==> config.mk <==
export PLATFORM = ihp-sg13g2
export DESIGN_NAME = sat_add_lanes
export DESIGN_NICKNAME = d
export VERILOG_FILES = /design/src/rtl/sat_pkg.sv /design/src/rtl/sat_add_lane.sv /design/src/rtl/sat_add_lanes.sv
export SDC_FILE = /design/constraint.sdc
export NUM_CORES = 1
export LEC_CHECK = 0
export ABC_AREA = 1
export BUFFER_PORTS_ARGS = -buffer_cell sg13g2_buf_2
export CAP_MARGIN = 10
export CORE_AREA = 20 20 241 244
export DETAILED_ROUTE_END_ITERATION = 10
export DIE_AREA = 0 0 261 264
export GPL_TIMING_DRIVEN = 0
export PLACE_DENSITY_LB_ADDON = 0.3
export SKIP_LAST_GASP = 1
export SLEW_MARGIN = 20
export SYNTH_ARGS = -nofsm -noshare
export SYNTH_HDL_FRONTEND = slang
export SYNTH_SLANG_ARGS = --single-unit
==> constraint.sdc <==
create_clock -name i_clk -period 7.65 [get_ports i_clk]
set_input_delay 0.3825 -clock i_clk [delete_from_list [all_inputs] [get_ports i_clk]]
set_output_delay 0.3825 -clock i_clk [all_outputs]
set_load 0.1 [all_outputs]
==> src/rtl/sat_pkg.sv <==
// Shared definitions for the saturating lane adder: operation modes and signed range limits.
package sat_pkg;

  typedef enum logic [1:0] {
    MODE_ADD  = 2'b00,
    MODE_SUB  = 2'b01,
    MODE_ACC  = 2'b10,
    MODE_LOAD = 2'b11
  } mode_e;

  // Largest value representable in a w-bit two's-complement word.
  function automatic logic signed [63:0] sat_max(input int unsigned w);
    return (64'sd1 <<< (w - 1)) - 64'sd1;
  endfunction

  // Most negative value representable in a w-bit two's-complement word.
  function automatic logic signed [63:0] sat_min(input int unsigned w);
    return -(64'sd1 <<< (w - 1));
  endfunction

endpackage

==> src/rtl/sat_add_lane.sv <==
// One saturating lane: W+1 bit add/sub/accumulate, clip to the W-bit range, result, flag
// and accumulator registers.
module sat_add_lane
  import sat_pkg::*;
#(
  parameter int unsigned W = 16
) (
  input  logic         i_clk,
  input  logic         i_rst,
  input  logic         i_stall,
  input  logic         i_valid,
  input  mode_e        i_mode,
  input  logic [W-1:0] i_a,
  input  logic [W-1:0] i_b,
  output logic [W-1:0] o_c,
  output logic         o_sat,
  output logic         o_sat_d
);

  localparam logic [W-1:0] MaxVal = W'(sat_max(W));
  localparam logic [W-1:0] MinVal = W'(sat_min(W));

  logic [W:0]   w_a_ext;
  logic [W:0]   w_b_ext;
  logic [W:0]   w_acc_ext;
  logic [W:0]   w_sum;
  logic [W-1:0] w_res;
  logic         w_sat;
  logic         w_upd;
  logic [W-1:0] r_c;
  logic         r_sat;
  logic [W-1:0] r_acc;

  assign w_a_ext   = {i_a[W-1], i_a};
  assign w_b_ext   = {i_b[W-1], i_b};
  assign w_acc_ext = {r_acc[W-1], r_acc};

  always_comb begin
    w_sum = w_a_ext;
    unique case (i_mode)
      MODE_ADD:  w_sum = w_a_ext + w_b_ext;
      MODE_SUB:  w_sum = w_a_ext - w_b_ext;
      MODE_ACC:  w_sum = w_acc_ext + w_a_ext;
      MODE_LOAD: w_sum = w_a_ext;
    endcase
  end

  // The two top bits of the W+1 result disagree exactly when it left the W-bit range.
  always_comb begin
    w_sat = 1'b0;
    w_res = w_sum[W-1:0];
    if (w_sum[W] != w_sum[W-1]) begin
      w_sat = 1'b1;
      w_res = w_sum[W] ? MinVal : MaxVal;
    end
  end

  assign w_upd = i_valid && !i_stall;

  always_ff @(posedge i_clk) begin
    if (i_rst) begin
      r_c   <= '0;
      r_sat <= 1'b0;
      r_acc <= '0;
    end else if (w_upd) begin
      r_c   <= w_res;
      r_sat <= w_sat;
      if (i_mode == MODE_ACC || i_mode == MODE_LOAD) begin
        r_acc <= w_res;
      end
    end
  end

  assign o_c     = r_c;
  assign o_sat   = r_sat;
  assign o_sat_d = w_sat && i_valid;

endmodule

==> src/rtl/sat_add_lanes.sv <==
// Multi-lane pipelined saturating add/sub/accumulate for LDPC message arithmetic.
// S1 registers operands and mode; S2 (inside each lane) computes, clips and registers results.
module sat_add_lanes
  import sat_pkg::*;
#(
  parameter int unsigned W     = 16,
  parameter int unsigned LANES = 4,
  parameter int unsigned CNT_W = 16
) (
  input  logic               i_clk,
  input  logic               i_rst,
  input  logic               i_stall,
  input  logic               i_in_valid,
  input  logic [1:0]         i_mode,
  input  logic [LANES*W-1:0] i_a,
  input  logic [LANES*W-1:0] i_b,
  output logic               o_out_valid,
  output logic [LANES*W-1:0] o_c,
  output logic [LANES-1:0]   o_sat_flag,
  output logic [CNT_W-1:0]   o_sat_count
);

  logic               r_s1_valid;
  mode_e              r_s1_mode;
  logic [LANES*W-1:0] r_s1_a;
  logic [LANES*W-1:0] r_s1_b;
  logic               r_out_valid;
  logic [CNT_W-1:0]   r_sat_count;
  logic [LANES-1:0]   w_sat_d;
  logic               w_cnt_inc;

  always_ff @(posedge i_clk) begin
    if (i_rst) begin
      r_s1_valid <= 1'b0;
      r_s1_mode  <= MODE_ADD;
      r_s1_a     <= '0;
      r_s1_b     <= '0;
    end else if (!i_stall) begin
      r_s1_valid <= i_in_valid;
      if (i_in_valid) begin
        r_s1_mode <= mode_e'(i_mode);
        r_s1_a    <= i_a;
        r_s1_b    <= i_b;
      end
    end
  end

  for (genvar g = 0; g < LANES; g++) begin : g_lane
    sat_add_lane #(
      .W(W)
    ) u_lane (
      .i_clk   (i_clk),
      .i_rst   (i_rst),
      .i_stall (i_stall),
      .i_valid (r_s1_valid),
      .i_mode  (r_s1_mode),
      .i_a     (r_s1_a[g*W +: W]),
      .i_b     (r_s1_b[g*W +: W]),
      .o_c     (o_c[g*W +: W]),
      .o_sat   (o_sat_flag[g]),
      .o_sat_d (w_sat_d[g])
    );
  end

  // Counts the beat being registered now, so the count lines up with the flags it reflects.
  assign w_cnt_inc = !i_stall && r_s1_valid && (|w_sat_d) && (r_sat_count != '1);

  always_ff @(posedge i_clk) begin
    if (i_rst) begin
      r_out_valid <= 1'b0;
      r_sat_count <= '0;
    end else if (!i_stall) begin
      r_out_valid <= r_s1_valid;
      if (w_cnt_inc) begin
        r_sat_count <= r_sat_count + CNT_W'(1);
      end
    end
  end

  assign o_out_valid = r_out_valid;
  assign o_sat_count = r_sat_count;

endmodule

==> summary.txt, run 1 <==
STA
  • Fmax: 168 MHz
  • Tcrit/Tclk final: 77.6%
  • Worst Setup Slack, final: 1.71 ns
  • Relative slew margins: 83.8%
  • Final setup viols: 0
  • RSZ-0062 raised after global routing: false
  • Hold Fails Final Rpt: 0
  • Max-fanout violation count: 0
  • Max Slew Vio Count: 0
  • Fin Clk Skew: 0.00901 ns
  • Worst Tran Pin Value: 0.405 ns
  • Setup tns final: 0 ns
  • Minimum clock period: 5.94 ns
  • Final hold slack: 0.275 ns

CTS
  • CTS Buf Count: 44
  • Clock Sinks: 280
  • H-tree levels: 3
  • CTS tree: built
  • Max Root-Sink Buffers: 3
  • Worst skew pair latency: 0.31 ns
  • CTS clk-pin slew, worst paths: 0.03 ns
  • Root buffer cell: buf_8
  • CTS resizes: 0
  • Post-CTS Setup Inserts: 0
  • Cts hold-fix bufs: 0

Critical path
  • Crit path arrival time: 6.12 ns
  • CP required: 7.83 ns
  • Max incr delay on CP: 0.34 ns
  • CP Launch Type: flop
  • Setup CP Type: flop to flop
  • R2R depth: 37
  • R2R Path Start: r_s1_mode[1]
  • R2r endpoint: o_sat_count[14]
  • Critical path endpoint category: flop
  • CP max-delay cell: buf_1
  • Critical path's most frequent cell: buf_1
  • Crit path max fanout: 8
  • R2r setup slk: 1.71 ns

GRT
  • Global-route wire length before repair: 130 mm
  • Total global routing overflow: 0
  • Vias in the first global route: 17.3k
  • Largest net degree at the start of global routing: 9
  • GRT Total Usage: 16.5%
  • Initial antenna violation count: 0

Hold path
  • Hold Path Class: input pin to flop
  • Min-delay src: i_stall
  • Hold endpoint: r_s1_valid
  • Hold path cells: 3

Drt
  • Overall routed net length: 88.5 mm
  • Iter 0 DRT Violations: 1801
  • Via count: 18.5k
  • DRT antenna net count: 0
  • # DRC: 0
  • TritonRoute pass-1 iters: 5
  • Drt wl/cell: 30.4 um
  • Via-to-Cell Ratio: 6.34

Flow run
  • Max Cap Violations: 0

Cells and area
  • Storage cell area: 13700 um2
  • Antenna diodes: 0
  • Final net count: 3046
  • Filler Cells Inserted: 2088
  • Area grow syn2layout: 22.7%
  • Ratio of cells with drive above 1 in the final layout: 15.0%
  • Area of the multi-input gates: 14100 um2

Placement
  • Pre-CTS setup slack: 1.91 ns
  • Final HPWL DP: 71.9 mm
  • GP Congestion: 0.562
  • PortBufs: 217

Pwr
  • Peak supply drop: 6990 uV
  • Power density over cell area: 108 nW/um2
  • Leakage: 921 nW

Yosys
  • Synth unique cells: 33
  • Mapped Area: 30700 um2
  • Synth Instances: 2241
  • Synth Register Bits: 280
  • Mean Syn Cell Area: 13.7 um2
  • Syn. warnings: 1
  • Sequential fraction of the synthesis area: 44.7%

Floorplanning
  • I/O pin cnt: 219
  • Initial core utilization: 63.4%
  • FP Rows: 58
  • Die area: 68900 um2
  • Die Span X: 261 um
  • Tap Cells: 0
  • Core region area: 48400 um2
  • Die Y: 264 um

Outcome
  • Outcome: finished clean
worst max-delay path, delay by kind of cell, from the launching register on:
| kind | cells | cell delay [ns] |
|---|---|---|
| flops | 1 | 0.18 |
| buf+inv | 21 | 3.96 |
| simple gates | 13 | 1.28 |
| compound gates | 2 | 0.26 |
| xor+xnor | 1 | 0.13 |
through the flow:
step | utilization, % | cell area (um2) | power, mW | cells
detailed placement | 73.6 | 35600 | 2.75 | 2866
CTS | 77.8 | 37700 | 4.03 | 2915
floorplan | - | 32700 | 2.54 | 2520
global placement | 71.7 | 34700 | 2.70 | 2737
finish | 77.8 | 37700 | 4.06 | 2915
global route | 77.8 | 37700 | 4.16 | 2915
cells in the mapped netlist, drive strengths merged:
library cell | count | area, um2
o21ai | 340 | 3080
tiehi | 1 | 7.26
nor2 | 153 | 1220
a21o | 9 | 114
nor3 | 5 | 45.4
a22oi | 56 | 608
nand4 | 4 | 43.5
xnor2 | 31 | 450
dlygate4sd2 | 1 | 14.5
and2 | 4 | 36.3
a221oi | 4 | 58.1
nand2 | 349 | 2770
nand2b | 45 | 430
dfrbpq | 280 | 13700
a21oi | 381 | 3470
nor2b | 25 | 227
xor2 | 9 | 131
nand3 | 139 | 1260
or2 | 2 | 18.1
buf | 154 | 1480
inv | 238 | 1370
nand3b | 11 | 140
worst max-delay path by stage:
stage                           end  cells after the start         start  slack (ns)
floorplan           o_sat_count[13]                     35  r_s1_mode[1]        4.82
global placement    o_sat_count[13]                     27  r_s1_mode[0]        4.07
detailed placement  o_sat_count[14]                     37  r_s1_mode[1]        1.91
CTS                 o_sat_count[14]                     37  r_s1_mode[1]        1.89
global route        o_sat_count[14]                     35  r_s1_mode[1]        1.47
finish              o_sat_count[14]                     37  r_s1_mode[1]        1.71
layout by cell type, fill, tap and decap left out, types with 11 or more instances in the layout:
master / synthesis / routed
a21oi_1: 378 / 378
nor2b_1: 25 / 25
buf_2: 17 / 234
nand2_2: 65 / 65
a22oi_1: 56 / 56
xnor2_1: 31 / 31
nor2_2: 31 / 31
buf_16: 1 / 41
nand2_1: 284 / 284
tiehi: 1 / 280
nand3_1: 139 / 139
nor2_1: 122 / 122
inv_1: 210 / 210
buf_1: 114 / 243
o21ai_1: 340 / 340
inv_2: 23 / 23
buf_8: 15 / 24
nand2b_1: 41 / 41
nand3b_1: 11 / 11
dfrbpq_1: 280 / 280
area by class of cell:
class,instances,share of cell area (%)
Sequential cell,280,36.4
Buffer,155,3.97
Multi-Input combinational cell,1567,37.5
Tie cell,280,5.40
Inverter,238,3.64
Timing Repair Buffer,346,7.71
Clock buffer,49,5.38
kinds of logic (layout without fill, tap and decap cells):
family                 count (synthesis)  count (layout)  synth area share (%)
flip-flops                           280             280                  44.7
buffers and inverters                393             788                  9.34
XOR/XNOR                              40              40                  1.89
AO/OA/AOI/OAI                        790             790                  23.9
AND/OR/NAND/NOR                      737             737                  20.2
other                                  1             280                0.0236
power breakdown:
group / total (mW) / internal (mW) / switching, mW
combinational: 0.669 / 0.206 / 0.463
sequential: 2.10 / 2.06 / 0.0339
clock: 1.30 / 0.843 / 0.453
total: 4.06 / 3.11 / 0.950
routing by layer:
layer | global-route usage (%) | wire [um] | vias to the layer above | part of all wire (%)
Metal1 | - | - | 8781 | -
Metal4 | 3.01 | 11300 | 44 | 13
Metal5 | 0.104 | 488 | - | 0.55
Metal2 | 40.8 | 40300 | 8304 | 46
Metal3 | 24.3 | 36400 | 1345 | 41
flip-flops by register name, indices dropped and copies added (netlist names):
name / count
o_sat_count: 16
r_s1_mode: 2
r_s1_valid: 1
r_s1_b: 64
g_lane.u_lane.r_acc: 64
r_s1_a: 64
g_lane.u_lane.o_c: 64
o_out_valid: 1
g_lane.u_lane.o_sat: 4
No activity file was read; power rests on OpenSTA's default activity.
==> inputs of run 2 (changes only) <==
- CORE_AREA: 20 20 241 244 -> 20 20 260 263
- DIE_AREA: 0 0 261 264 -> 0 0 280 283
- clock period: 7.65 -> 5 ns (I/O delays scaled with it)
==> run 2 against run 1 <==
Compared with the run above: non-clock buffer count increased by 2; flip-flop and latch count unchanged; critical path depth decreased by 1; sequential power increased by 53%; cell area increased by 0.21%; highest routed layer unchanged; sequential share of layout area decreased by 0.075 points; via count decreased by 2.4%; routed wire length about the same; setup slack got worse by 1.5 ns.
==> summary.txt, run 2 (same netlist as run 1, synthesis figures left out) <==
Critical path
  • CP Launch Type: flop
  • Max incr delay on CP: 0.22 ns (-0.12 ns)
  • Critical path endpoint category: flop
  • CP max-delay cell: buf_1
  • Critical path's most frequent cell: buf_2
  • R2r setup slk: 0.23 ns (-1.48 ns)
  • CP required: 5.18 ns (-2.65 ns)
  • Crit-path leading delay family: buffers and inverters
  • Buf/Inv on CP: 18 (-14%)
  • Setup CP Type: flop to flop
  • Crit path arrival time: 4.95 ns (-1.17 ns)
  • Crit path max fanout: 8 (unchanged)

Cells and area
  • Commonest non-fill, non-tap cell in the layout: a21oi_1
  • Ratio of cells with drive above 1 in the final layout: 15.7% (+0.68 points)
  • Design area: 37700 um2 (+0.21%)
  • Area grow syn2layout: 22.9%
  • Most frequent cells in the layout: a21oi_1 (378), o21ai_1 (340), nand2_1 (284)
  • Final net count: 3048 (+0.066%)
  • Antenna diodes: 0 (unchanged)
  • Non-filler cells, final: 2917 (+0.069%)

STA
  • Fmax: 210 MHz (+25%)
  • Minimum clock period: 4.77 ns (-1.17 ns)
  • Tcrit/Tclk final: 95.4% (+18 points)
  • Max-fanout violation count: 0 (unchanged)
  • Fin Clk Skew: 0.00732 ns (-0.00169 ns)
  • Hold Fails Final Rpt: 0 (unchanged)
  • Final setup viols: 0 (unchanged)
  • Worst Tran Pin Value: 0.422 ns (+0.0171 ns)
  • Final hold slack: 0.140 ns (-0.135 ns)
  • RSZ-0062 raised after global routing: false
  • Worst Setup Slack, final: 0.231 ns (-1.48 ns)
  • Relative slew margins: 83.2% (-0.68 points)
  • Max Slew Vio Count: 0 (unchanged)

Drt
  • Via-to-Cell Ratio: 6.18 (-2.4%)
  • DRT antenna net count: 0 (unchanged)
  • Overall routed net length: 88.5 mm (about the same)
  • Drt wl/cell: 30.3 um (about the same)
  • Detail Route Metal4 WL: 9.53 mm (-16%)
  • # DRC: 0 (unchanged)
  • Iter 0 DRT Violations: 1458 (-19%)
  • Metal2 WL: 41.1 mm (+2.2%)
  • TritonRoute pass-1 iters: 5 (unchanged)
  • Via count: 18.0k (-2.4%)
  • Routed Metal3 length: 37.6 mm (+3.3%)

Floorplanning
  • Initial core utilization: 53.8% (-9.6 points)
  • Die area: 79200 um2 (+15%)
  • Die Span X: 280 um (+7.3%)
  • Tap Cells: 0 (unchanged)
  • I/O pin cnt: 219 (unchanged)
  • Core region area: 57000 um2 (+18%)
  • Die Y: 283 um (+7.2%)
  • FP Rows: 63 (+8.6%)

CTS
  • Root buffer cell: buf_8
  • Worst skew pair latency: 0.31 ns (about the same)
  • CTS clk-pin slew, worst paths: 0.03 ns (about the same)
  • H-tree levels: 3 (unchanged)
  • CTS Buf Count: 44 (unchanged)
  • Clock Sinks: 280 (unchanged)
  • CTS tree: built
  • Max Root-Sink Buffers: 3 (unchanged)

Placement
  • Pre-CTS setup slack: -0.898 ns (-2.81 ns)
  • PortBufs: 217 (unchanged)
  • Placed insts: 2866 (unchanged)
  • Final HPWL DP: 72.8 mm (+1.2%)
  • GP Congestion: 0.539 (-4.0%)
  • Placed cell areas: 35600 um2 (unchanged)

Hold path
  • Hold Path Class: input pin to flop

GRT
  • Initial antenna violation count: 0 (unchanged)
  • Largest net degree at the start of global routing: 9 (unchanged)
  • GRT Total Usage: 14.2% (-2.3 points)
  • Vias in the first global route: 17.1k (-1.6%)
  • Total global routing overflow: 0 (unchanged)
  • Global-route wire length before repair: 128 mm (-1.0%)

Flow run
  • Max Cap Violations: 0 (unchanged)

Pwr
  • Peak supply drop: 9290 uV (+33%)
  • Leakage: 1420 nW (+54%)
  • Power density over cell area: 165 nW/um2 (+53%)
  • Power Total: 6.22 mW (+53%)

Outcome
  • Outcome: finished clean
[run 2: cell types whose count changed in the layout (fill, tap and decap cells not counted)]
cell / previous run / this run
buf_1: 243 / 225
buf_2: 234 / 249
buf_4: 7 / 12
[run 2: worst min-delay path, stage by stage]
cell	delay (ns)
buf_2	0.07
nand2_1	0.04
a21oi_1	0.05
[run 2: report_power, final]
part	switching [mW]	internal [mW]
Combinational	0.701	0.322
Clock	0.696	1.29
Sequential	0.0506	3.16
[run 2: final cells by class]
cell class                 count  area [um2]
fill                        2961       19300
timing repair buffer         348        2980
sequential                   280       13700
multi-input combinational   1567       14100
inverter                     238        1370
tie                          280        2030
clock buffer                  49        2030
buffer                       155        1500
[run 2: worst paths after layout]
kind	cells past startpoint	endpoint	start
max	36	g_lane[3].u_lane.o_c[13]	r_s1_mode[1]
min	3	r_s1_valid	i_stall
max reg2reg	36	g_lane[3].u_lane.o_c[13]	r_s1_mode[1]
min reg2reg	2	o_sat_count[6]	o_sat_count[6]
[run 2: per-layer routing]
metal   vias to the layer above  global-route usage, %  part of all wire, %
Metal4                       15                   1.88                   11
Metal3                     1088                   21.9                   43
Metal2                     8150                   34.4                   46
Metal1                     8783                      -                    -
Metal5                        -                 0.0920                 0.26
[run 2: repair_timing]
action | in CTS | in global routing
setup endpoints to repair | 136 | 71
setup buffers | 2 | 0
gates resized for setup | 13 | 10
hold buffers | 0 | 0
pin swaps | 1 | 0
[run 2: per-stage QoR]
stage	setup TNS, ns	util (%)
after floorplan	0	-
after global placement	0	60.8
after detailed placement	-61.05	62.5
after CTS	0	66.1
after global routing	0	66.2
final	0	66.2
